==> src/rtl/pulse_sync_scheduler.sv <==
// Shares one toggle pulse synchronizer among NREQ requesters, spacing pulses GAP cycles apart.
// Build option PSS_FIXED_PRIO_EN selects fixed lowest-index priority instead of round-robin.
module pss_lane (
  input  logic src_clk,
  input  logic src_rst_n,
  input  logic req,
  input  logic gnt,
  input  logic ovf_clr,
  output logic pend,
  output logic ovf,
  output logic pend_nxt
);
  logic ovf_nxt;

  // A granted event frees the slot in the same edge, so a coincident req is a new event.
  assign pend_nxt = (pend & ~gnt) | req;
  assign ovf_nxt  = (ovf & ~ovf_clr) | (req & pend & ~gnt);

  always_ff @(posedge src_clk) begin
    if (!src_rst_n) begin
      pend <= 1'b0;
      ovf  <= 1'b0;
    end else begin
      pend <= pend_nxt;
      ovf  <= ovf_nxt;
    end
  end
endmodule

module pulse_sync_scheduler #(
  parameter int NREQ  = 4,
  parameter int CYCLE = 2,
  parameter int GAP   = 2*(CYCLE+1),
  parameter int IDW   = $clog2(NREQ)
) (
  input  logic            src_clk,
  input  logic            src_rst_n,
  input  logic [NREQ-1:0] req,
  output logic            sync_pulse,
  output logic [IDW-1:0]  grant_id,
  output logic [NREQ-1:0] pending,
  output logic [NREQ-1:0] ovf,
  input  logic [NREQ-1:0] ovf_clr,
  output logic            busy
);
  localparam int HCW = (GAP > 2) ? $clog2(GAP) : 1;

  if (GAP < 2 || NREQ < 2 || NREQ > 16 || CYCLE < 1) begin : g_bad_param
    $error("pulse_sync_scheduler: parameter out of range");
  end

  typedef enum logic {IDLE, HOLD} state_t;

  state_t          state, state_nxt;
  logic [HCW-1:0]  hold_cnt, hold_nxt;
  logic [IDW-1:0]  win;
  logic            found, grant;
  logic [NREQ-1:0] gnt, pend_nxt;

`ifdef PSS_FIXED_PRIO_EN
  always_comb begin
    win   = '0;
    found = 1'b0;
    for (int i = NREQ-1; i >= 0; i--) begin
      if (pending[i]) begin
        win   = IDW'(i);
        found = 1'b1;
      end
    end
  end
`else
  logic [IDW-1:0] ptr, idx;

  // Search starts just after the last winner and wraps.
  always_comb begin
    win   = '0;
    found = 1'b0;
    idx   = '0;
    for (int k = 1; k <= NREQ; k++) begin
      idx = IDW'((int'(ptr) + k) % NREQ);
      if (!found && pending[idx]) begin
        win   = idx;
        found = 1'b1;
      end
    end
  end

  always_ff @(posedge src_clk) begin
    if (!src_rst_n)  ptr <= IDW'(NREQ-1);
    else if (grant)  ptr <= win;
  end
`endif

  always_comb begin
    state_nxt = state;
    hold_nxt  = hold_cnt;
    gnt       = '0;
    grant     = 1'b0;
    case (state)
      IDLE: begin
        if (found) begin
          grant     = 1'b1;
          gnt[win]  = 1'b1;
          hold_nxt  = HCW'(GAP-2);
          state_nxt = HOLD;
        end
      end
      HOLD: begin
        if (hold_cnt == '0) state_nxt = IDLE;
        else                hold_nxt  = hold_cnt - 1'b1;
      end
      default: state_nxt = IDLE;
    endcase
  end

  for (genvar i = 0; i < NREQ; i++) begin : g_lane
    pss_lane u_lane (
      .src_clk  (src_clk),
      .src_rst_n(src_rst_n),
      .req      (req[i]),
      .gnt      (gnt[i]),
      .ovf_clr  (ovf_clr[i]),
      .pend     (pending[i]),
      .ovf      (ovf[i]),
      .pend_nxt (pend_nxt[i])
    );
  end

  always_ff @(posedge src_clk) begin
    if (!src_rst_n) begin
      state      <= IDLE;
      hold_cnt   <= '0;
      sync_pulse <= 1'b0;
      grant_id   <= '0;
      busy       <= 1'b0;
    end else begin
      state      <= state_nxt;
      hold_cnt   <= hold_nxt;
      sync_pulse <= grant;
      if (grant) grant_id <= win;
      busy       <= (state_nxt == HOLD) || (|pend_nxt);
    end
  end
endmodule

==> config.mk <==
export PLATFORM = asap7
export DESIGN_NAME = pulse_sync_scheduler
export DESIGN_NICKNAME = d
export VERILOG_FILES = /design/src/rtl/pulse_sync_scheduler.sv
export SDC_FILE = /design/constraint.sdc
export NUM_CORES = 1
export LEC_CHECK = 0
export ABC_CLOCK_PERIOD_IN_PS = 310
export BUFFER_PORTS_ARGS = -buffer_cell BUFx3_ASAP7_75t_R
export CORE_MARGIN = 0.75
export CORE_UTILIZATION = 45
export CORNER = TC
export CTS_CLUSTER_DIAMETER = 5
export CTS_CLUSTER_SIZE = 30
export DETAILED_ROUTE_END_ITERATION = 8
export PLACE_DENSITY = 0.74
export SYNTH_ARGS = -nofsm -noshare
export SYNTH_HDL_FRONTEND = slang
export SYNTH_SLANG_ARGS = --single-unit
export TNS_END_PERCENT = 10
==> constraint.sdc <==
# times in ps, capacitances in fF
create_clock -name src_clk -period 310 [get_ports src_clk]
set_clock_uncertainty 5 [all_clocks]
set_input_delay 15.5 -clock src_clk [delete_from_list [all_inputs] [get_ports src_clk]]
set_output_delay 15.5 -clock src_clk [all_outputs]
set_load 5 [all_outputs]
==> flow_metrics.py, run 1 <==
metrics = {
    "run_status": {
        "status": "finished, final reports clean",
    },
    "floorplanning": {
        "io_pins": 22,
        "rows": 19,
        "fp.coreArea_um2": 27.70,
        "dieWidth_um": 6.908,
        "start_util": 0.4753,
        "fp.dieH_um": 6.908,
        "dieArea_um2": 47.72,
    },
    "clock_tree": {
        "post-cts-setup-buffers": 0,
        "clk_latency_ps": 44,
        "numCtsBuffers": 3,
        "htreeDepth": 1,
        "clkTransAtPathRegs_ps": 29,
        "cts-root-buf": "BUFx2",
        "tritoncts": "built",
        "clock_sinks": 18,
        "clockBufferDepth": 2,
        "postCtsResizedCells": 0,
    },
    "worst_setup_path": {
        "reg2regPathDepth": 6,
        "arrival_ps": 306,
        "crit_type": "flip-flop to flip-flop",
        "rr_endpoint": "busy",
        "critPathCaptureType": "flip-flop",
        "rrSetupSlack_ps": 45,
        "cp_common_cell": "OA21x2",
        "cp-start-kind": "flip-flop",
        "path_delay_family": "compound AO/OA/AOI/OAI gates",
        "crit_buf_inv": 1,
        "cp_slowest_cell": "DFFHQNx1",
        "critPathRequiredTime_ps": 351,
        "cp_max_fo": 5,
        "rr_startpoint": "g_lane[1].u_lane.pend",
        "crit_start": "g_lane[1].u_lane.pend",
        "slowest_delay_ps": 82,
        "cp_cell_sequence": "INVx5, AO22x2, AOI211x1, OA21x2, OR4x1, OA21x2",
    },
    "placement": {
        "place_ws_ps": 47.64,
        "portBuffers": 21,
        "hpwl_um": 159.1,
        "routabilityCongestion": 0.5059,
    },
    "power": {
        "intPower_uw": 115.7,
        "power_uw": 171.7,
        "vdd_ir_drop_max_mv": 3.779,
        "power.leakage_uw": 0.01359,
        "p_switching_uw": 56.02,
        "combPwrFrac": 0.333,
        "p_seq_frac": 0.494,
        "swShare": 0.3262,
        "power_density_nw_per_um2": 10570,
        "power_frac_clock": 0.173,
    },
    "cells_and_area": {
        "fin_nets": 143,
        "utilization": 0.5863,
        "antenna_cells": 0,
        "final.fill_count": 155,
        "drive_gt1_frac": 0.4962,
        "areaGrowthSynthToFinish_pct": 23.36,
    },
    "timing": {
        "setup_viol": 0,
        "slew_violations": 0,
        "worstMarginPinSlew_ps": 76.52,
        "fin_ws_ps": 45.26,
        "timing.final.crit_share": 0.8540,
        "maxSlewHeadroom": 0.7609,
        "rsz0062_at_grt": "no",
        "fmax_mhz": 3777,
        "finalCriticalPeriod_ps": 264.7,
        "timing_hold_violations_final": 0,
        "tns_ps": 0,
    },
    "run": {
        "drv_cap": 0,
    },
    "global_route": {
        "grt_max_degree": 19,
        "grt_overflow": 0,
        "grt_use_total": 0.05897,
        "grt_pass1_vias": 927,
        "grt_pass1_wl_um": 372,
    },
    "worst_hold_path": {
        "min_from": "ovf_clr[0]",
        "holdPathStages": 4,
        "hp-class": "input port to flip-flop",
        "whs_endpoint": "g_lane[0].u_lane.ovf",
    },
    "detailed_routing": {
        "drc": 0,
        "wl_um": 207,
        "drtPass1Iterations": 2,
        "viasPerCell": 5.408,
        "num_vias": 914,
        "routedWlPerCell_um": 1.225,
        "ant_nets": 0,
        "drt_iter0_markers": 16,
    },
    "synth": {
        "netlist_area_um2": 13.17,
        "synth.area.top_cells": "DFFHQNx1 (40%), OA21x2 (12%), INVx1 (7.0%)",
        "synth_top_cell_by_area": "DFFHQNx1",
        "yosysUniqueCellTypes": 24,
        "synth-seq-cells": 18,
        "synth_top_area_share": 0.3987,
        "yosys_warnings": 1,
        "syn_inst": 108,
        "synth_seq_area_share": 0.3987,
        "syn_nets": 118,
        "avgSynthCellArea_um2": 0.1219,
    },
}
[area by class of cell]
| type | instances | area (um2) | area share |
|---|---|---|---|
| clock buffer | 3 | 0.2187 | 0.01347 |
| timing repair buffer | 31 | 2.566 | 0.1580 |
| sequential | 18 | 5.249 | 0.3232 |
| inverter | 23 | 1.108 | 0.06822 |
| tap | 38 | 1.108 | 0.06822 |
| multi-input combinational | 56 | 5.992 | 0.3689 |
[metrics by stage]
stage | cell area [um2] | cells | hold WS (ps)
floorplan | 13.17 | 108 | 17.52
global placement | 15.29 | 156 | 38.25
detailed placement | 15.29 | 156 | 38.36
CTS | 16.17 | 168 | 0.5911
global route | 16.24 | 169 | 0.3917
finish | 16.24 | 169 | 2.502
[power by group through the flow]
stage | clock network [uW] | registers [uW] | logic, uW
finish | 29.8 | 84.9 | 57.1
global route | 32.8 | 85.3 | 60.2
CTS | 30.6 | 84.8 | 57.3
detailed placement | 0 | 87.6 | 54.6
global placement | 0 | 87.6 | 54.6
floorplan | 0 | 85.6 | 47.1
[worst max path at each step]
stage	end	slack (ps)	depth (start not counted)
6_report	busy	45	6
3_3_place_gp	g_lane[1].u_lane.ovf	46	6
2_1_floorplan	busy	62	6
5_1_grt	g_lane[1].u_lane.ovf	37	6
4_1_cts	busy	46	6
3_5_place_dp	g_lane[1].u_lane.ovf	48	6
[worst reg2reg max path, stage by stage, from the launching register on]
cell and delay, ps:
DFFHQNx1 82, INVx5 17, AO22x2 27, AOI211x1 36, OA21x2 38, OR4x1 37, OA21x2 24
[cell usage in the layout, fill, tap and decap left out, types with 2 or more instances in the layout]
master	instances
AND2x2	7
AND3x1	3
AO21x1	2
AO22x1	4
BUFx2	13
BUFx3	21
DFFHQNx1	18
INVx1	21
NAND2x1	6
OA211x2	4
OA21x2	15
OAI21x1	3
OR3x1	2
OR4x1	2
[cell usage after synthesis (all sizes together)]
master,number
OR4,2
NAND2,6
DFFHQN,18
AO32,1
AND2,7
NAND3,1
OAI21,3
OR3,2
AND3,3
AOI211,1
AOI21,1
OA211,4
BUF,11
OR2,1
INV,23
AO21,2
AO221,1
AO22,5
OA21,15
OA31,1
[metal layers]
layer / track usage / vias to the layer above / wire, um
M2: 0.1330 / 459 / 90
M1: - / 395 / -
M3: 0.1102 / 45 / 93
M4: 0.01813 / 15 / 14
M5: 0.02768 / 0 / 9
M6: 0 / 0 / 0
M7: 0 / - / 0
[cells by family after synthesis]
group	Yosys count	share of synthesized area
flops	18	0.3987
buf+inv	34	0.1462
compound gates	34	0.3012
simple gates	22	0.1539
[timing repair]
action | in CTS | in global routing
setup endpoints to repair | 0 | 0
hold buffers | 9 | 1
endpoints found under the hold margin | 13 | 1
[registers in the layout (all words and copies together) (netlist names)]
register	cells
g_lane.u_lane.pend	4
ptr	2
busy	1
state	1
g_lane.u_lane.ovf	4
sync_pulse	1
hold_cnt	3
grant_id	2
Note: power is estimated with default switching activity, not from simulation.
==> run 2, diff against run 1 <==
ABC_AREA = 1   (was not set)
PLACE_DENSITY = 0.72   (was 0.74)
==> run 2 against run 1 <==
Compared with the run above:
- the flow now finishes with violations (setup timing)
- utilization increased by 1.9 points
- wire length increased by 46%
- synthesized cell count increased by 42%
- clock-buffer cell count increased by 1
- area after synthesis increased by 37%
- largest power group is now combinational cells
==> flow_metrics.py, run 2 <==
metrics = {
    "timing": {
        "setup_viol": 9,
        "slew_violations": 0,
        "worstMarginPinSlew_ps": 56.56,
        "finalCriticalPeriod_ps": 337.6,
        "rsz0062_at_grt": "yes",
        "tns_ps": -147.1,
        "maxSlewHeadroom": 0.8232,
        "fin_ws_ps": -27.59,
        "fmax_mhz": 2962,
        "timing.final.crit_share": 1.089,
        "timing_hold_violations_final": 0,
    },
    "floorplanning": {
        "dieWidth_um": 7.835,
        "io_pins": 22,
        "rows": 23,
        "fp.dieH_um": 7.835,
        "fp.coreArea_um2": 39.23,
        "start_util": 0.4604,
        "dieArea_um2": 61.39,
    },
    "detailed_routing": {
        "viasPerCell": 5.029,
        "routedWlPerCell_um": 1.233,
        "drt_iter0_markers": 9,
        "num_vias": 1232,
        "wl_um": 302,
        "ant_nets": 0,
        "drc": 0,
        "drtPass1Iterations": 2,
    },
    "cells_and_area": {
        "drive_gt1_frac": 0.4673,
        "antenna_cells": 0,
        "final_common_cell": "BUFx3",
        "fin_nets": 210,
        "final_area_um2": 23.74,
        "layout_common_cells": "BUFx3 (43), INVx1 (24), NAND2x1 (17), NOR2x1 (17), DFFHQNx1 (17)",
        "areaGrowthSynthToFinish_pct": 31.39,
        "reg.largest.list": "g_lane.u_lane.ovf x4, g_lane.u_lane.pend x4, hold_cnt x3",
        "final.fill_count": 217,
    },
    "global_route": {
        "grt_use_total": 0.07066,
        "grt_pass1_wl_um": 536,
        "grt_pass1_vias": 1327,
        "grt_overflow": 0,
        "grt_max_degree": 12,
    },
    "synth": {
        "async_flop_share": 0,
        "yosys_warnings": 1,
        "synth_top_area_share": 0.2906,
        "synth_seq_area_share": 0.2906,
        "synth-seq-cells": 18,
        "yosysMostFrequentCell": "INVx1",
        "ys.flop_type": "DFFHQNx1",
        "netlist_area_um2": 18.07,
        "yosysUniqueCellTypes": 25,
        "syn_inst": 153,
        "synth_common_cells": "INVx1 (25), DFFHQNx1 (18), NOR2x1 (18), NAND2x1 (17), BUFx2 (10)",
        "avgSynthCellArea_um2": 0.1181,
        "syn_nets": 163,
        "synth.area.top_cells": "DFFHQNx1 (29%), NOR2x1 (8.7%), NAND2x1 (8.2%)",
        "synth_top_cell_by_area": "DFFHQNx1",
    },
    "worst_hold_path": {
        "whs_endpoint": "g_lane[3].u_lane.ovf",
        "holdPathStages": 4,
        "hp-class": "input port to flip-flop",
        "min_from": "ovf_clr[3]",
    },
    "worst_setup_path": {
        "crit_type": "flip-flop to flip-flop",
        "rrSetupSlack_ps": -28,
        "crit_buf_inv": 1,
        "cp_common_cell": "AOI21x1",
        "cp_slowest_cell": "DFFHQNx2",
        "critPathRequiredTime_ps": 340,
        "cp_cell_sequence": "BUFx6f, XOR2x2, NOR2x1, NOR2x2, AOI21x1, NAND2x2, AND2x4, OAI21x1, NAND2x1, NOR3x1, AOI21x1",
        "path_delay_family": "simple AND/OR/NAND/NOR gates",
        "cp_max_fo": 6,
        "slowest_delay_ps": 86,
        "reg2regPathDepth": 11,
        "critPathCaptureType": "flip-flop",
        "rr_startpoint": "ptr[0]",
        "arrival_ps": 367,
        "cp.depth": 11,
        "cp-start-kind": "flip-flop",
        "rr_endpoint": "busy",
    },
    "power": {
        "p_switching_uw": 253.4,
        "power.leakage_uw": 0.01994,
        "combPwrFrac": 0.710,
        "swShare": 0.4684,
        "p_seq_frac": 0.221,
        "vdd_ir_drop_max_mv": 5.469,
        "intPower_uw": 287.6,
        "power_frac_clock": 0.069,
        "power_density_nw_per_um2": 22790,
        "power_uw": 540.9,
    },
    "clock_tree": {
        "tritoncts": "built",
        "htreeDepth": 1,
        "clockBufferDepth": 2,
        "clock_sinks": 18,
        "cts-root-buf": "BUFx2",
        "numCtsBuffers": 3,
        "clkTransAtPathRegs_ps": 32,
        "clk_latency_ps": 45,
    },
    "run_status": {
        "violations": "setup timing",
        "status": "finished with violations",
    },
    "placement": {
        "place_ws_ps": -32.71,
        "placed_cell_area_um2": 22.42,
        "portBuffers": 21,
        "routabilityCongestion": 0.4983,
        "hpwl_um": 261.5,
    },
    "run": {
        "drv_cap": 0,
    },
}
[run 2: cell count changes in the layout (fill, tap and decap cells not counted), moves of 4 or more]
cell	change
BUFx3	+22
NOR2x1	+17
NAND2x1	+11
OA21x2	-11
NAND2x2	+8
AO21x1	+5
AOI21x1	+5
NOR2x2	+5
AO22x1	-4
OAI21x1	+4
[run 2: repair_timing]
item | 4_1_cts | 5_1_grt
setup buffers | 1 | 0
resized for setup | 1 | 5
hold buffers | 7 | 0
pin swaps | 0 | 2
endpoints found under the hold margin | 12 | 0
setup endpoints to repair | 10 | 13
[run 2: layout make-up]
cell class / count / area, um2 / share of cell area
timing repair buffer: 53 / 4.709 / 0.1984
inverter: 28 / 1.312 / 0.05528
sequential: 18 / 5.263 / 0.2217
multi-input combinational: 96 / 10.77 / 0.4539
clock buffer: 4 / 0.3353 / 0.01413
tap: 46 / 1.341 / 0.05651
[run 2: metal layers]
metal  wire length, um  part of all wire  GRT usage  vias to the layer above
M7                   0                 0          0                        -
M6                   0                 0          0                        0
M5                   9             0.030    0.01994                        0
M4                  16             0.053    0.02172                       14
M3                 162              0.54     0.1603                       38
M2                 113              0.37     0.1371                      628
M1                   -                 -          -                      552
[run 2: how the worst max path moves through the flow]
stage / start / endpoint / slack, ps
final: ptr[0] / busy / -28
after global placement: ptr[0] / busy / -27
after detailed placement: ptr[0] / busy / -33
after CTS: ptr[0] / busy / -29
after floorplan: ptr[0] / busy / -18
after global routing: ptr[0] / busy / -44
[run 2: stage by stage]
stage | cells | util | hold slack, ps
2_1_floorplan | 153 | - | 18.67
3_3_place_gp | 233 | 0.5715 | 42.04
3_5_place_dp | 233 | 0.5715 | 42.14
4_1_cts | 245 | 0.5975 | 0.9070
5_1_grt | 245 | 0.6050 | 0.3218
6_report | 245 | 0.6050 | 1.202
[run 2: cells by family after synthesis]
family / share of synthesized area
flops: 0.2906
xor+xnor: 0.01856
compound gates: 0.1759
buf+inv: 0.1267
simple gates: 0.3882
[run 2: tightest hold or removal path: stages]
cell    delay [ps]
BUFx3           12
NOR2x1           7
AO21x1          17
AND2x2          18
[run 2: power by group through the flow]
stage | combinational, uW | clock (uW) | sequential (uW)
floorplan | 291 | 0 | 117
global placement | 366 | 0 | 122
detailed placement | 370 | 0 | 123
CTS | 377 | 38.0 | 119
global route | 405 | 39.6 | 121
finish | 384 | 37.4 | 119
==> run 3, diff against run 2 <==
ABC_CLOCK_PERIOD_IN_PS = 304   (was 310)
PLACE_DENSITY = 0.75   (was 0.72)
clock period = 304 ps   (was 310 ps; I/O delays follow)
==> run 3 against run 2 <==
Compared with the run above:
- the flow still finishes with violations (setup timing)
- cell count fell by 0.82%
- wire length rose by 0.33%
- worst setup slack got worse by 3.2 ps
- cell area fell by 2.0%
==> flow_metrics.py, run 3 (same netlist as run 2, synthesis figures left out) <==
metrics = {
    "floorplanning": {
        "dieArea_um2": 61.39,
        "fp.dieH_um": 7.835,
        "dieWidth_um": 7.835,
        "io_pins": 22,
        "start_util": 0.4604,
        "fp.coreArea_um2": 39.23,
        "rows": 23,
    },
    "worst_setup_path": {
        "slowest_delay_ps": 79,
        "path_delay_family": "simple AND/OR/NAND/NOR gates",
        "crit_buf_inv": 3,
        "cp_common_cell": "NAND2x2",
        "arrival_ps": 361,
        "crit_type": "flip-flop to flip-flop",
        "cp_slowest_cell": "DFFHQNx2",
        "cp_cell_sequence": "BUFx6f, NAND2x2, INVx1, OAI21x1, NAND2x2, NAND2x2, NAND3x1, NAND3x2, INVx2, AOI21x1, NOR2x1, AND2x2, AOI21x1",
        "cp-start-kind": "flip-flop",
        "cp_max_fo": 6,
        "critPathRequiredTime_ps": 330,
        "critPathCaptureType": "flip-flop",
    },
    "detailed_routing": {
        "drt_iter0_markers": 10,
        "ant_nets": 0,
        "wl_m2_um": 112,
        "drtPass1Iterations": 2,
        "wl_m4_um": 12,
        "m3_length_um": 167,
        "viasPerCell": 5.198,
        "routedWlPerCell_um": 1.247,
        "drc": 0,
        "wl_um": 303,
        "num_vias": 1263,
    },
    "clock_tree": {
        "clkTransAtPathRegs_ps": 31,
        "htreeDepth": 1,
        "clockBufferDepth": 2,
        "post-cts-setup-buffers": 0,
        "clk_latency_ps": 45,
        "clock_sinks": 18,
        "postCtsResizedCells": 0,
        "tritoncts": "built",
        "numCtsBuffers": 3,
        "cts-root-buf": "BUFx2",
    },
    "timing": {
        "fin_ws_ps": -30.80,
        "timing.final.crit_share": 1.101,
        "slew_violations": 0,
        "whs_ps": 2.354,
        "setup_viol": 11,
        "worstMarginPinSlew_ps": 60.18,
        "finalCriticalPeriod_ps": 334.8,
        "timing_hold_violations_final": 0,
        "rsz0062_at_grt": "yes",
        "maxSlewHeadroom": 0.8119,
        "fmax_mhz": 2987,
    },
    "power": {
        "power_density_nw_per_um2": 23010,
        "power.leakage_uw": 0.01935,
        "vdd_ir_drop_max_mv": 5.361,
        "power_uw": 535.2,
    },
    "cells_and_area": {
        "areaGrowthSynthToFinish_pct": 28.73,
        "layout_common_cells": "BUFx3 (43), INVx1 (25), NOR2x1 (18)",
        "drive_gt1_frac": 0.4467,
        "instances_no_fill": 243,
        "reg.largest.list": "g_lane.u_lane.ovf x4, g_lane.u_lane.pend x4, hold_cnt x3",
        "final_area_um2": 23.26,
        "final_common_cell": "BUFx3",
        "fin_nets": 208,
        "antenna_cells": 0,
        "final.fill_count": 207,
        "utilization": 0.5927,
    },
    "global_route": {
        "grt_max_degree": 14,
        "grt_pass1_vias": 1328,
        "grt_overflow": 0,
        "grt_use_total": 0.07111,
        "grt_pass1_wl_um": 543,
    },
    "run_status": {
        "violations": "setup timing",
        "status": "finished with violations",
    },
    "placement": {
        "placed_cell_area_um2": 22.48,
        "hpwl_um": 268.6,
        "portBuffers": 21,
        "dpl.cell_count": 233,
        "routabilityCongestion": 0.4896,
    },
    "worst_hold_path": {
        "hp-class": "input port to flip-flop",
    },
    "run": {
        "drv_cap": 0,
    },
}
[run 3: per-layer routing]
metal,global-route usage,part of all wire
M3,0.1609,0.55
M4,0.01612,0.040
M2,0.1366,0.37
M5,0.02806,0.036
M7,0,0
M6,0,0
[run 3: worst min-delay path, delay by kind of cell]
kind	cells	cell delay [ps]
buffers and inverters	2	24
AND/OR/NAND/NOR	2	31
[run 3: cell type report]
cell class                      count  area, um2  share of cell area
Clock buffer                        4     0.3353             0.01442
Inverter                           28      1.298             0.05580
Multi-Input combinational cell     96      10.53              0.4527
Sequential cell                    18      5.263              0.2263
Tap cell                           46      1.341             0.05768
Timing Repair Buffer               51      4.491              0.1931
[run 3: worst paths after layout]
check	from	cells after the start	to	slack, ps
worst max-delay path	ptr[0]	13	busy	-31
worst min-delay path	req[0]	4	g_lane[0].u_lane.pend	2
worst max register to register	ptr[0]	13	busy	-31
worst min register to register	hold_cnt[1]	2	hold_cnt[1]	63
[run 3: power by group]
part	leakage (uW)	internal, uW	total, uW	switching [uW]
sequential	0.00412	103	118	15.7
combinational	0.0149	165	379	214
clock	0.000341	16.2	38.0	21.8
total	0.0193	283	535	252
[run 3: what timing repair did]
| action | CTS | global route |
|---|---|---|
| pin swaps | 1 | 0 |
| hold endpoints to repair | 12 | 0 |
| endpoints found under the setup margin | 11 | 12 |
| hold buffers | 6 | 0 |
[run 3: through the flow]
stage	setup slack, ps	setup TNS, ps
2_1_floorplan	-24.21	-47.42
3_3_place_gp	-25.17	-113.4
3_5_place_dp	-28.44	-151.1
4_1_cts	-32.28	-174.7
5_1_grt	-48.05	-317.1
6_report	-30.80	-167.2
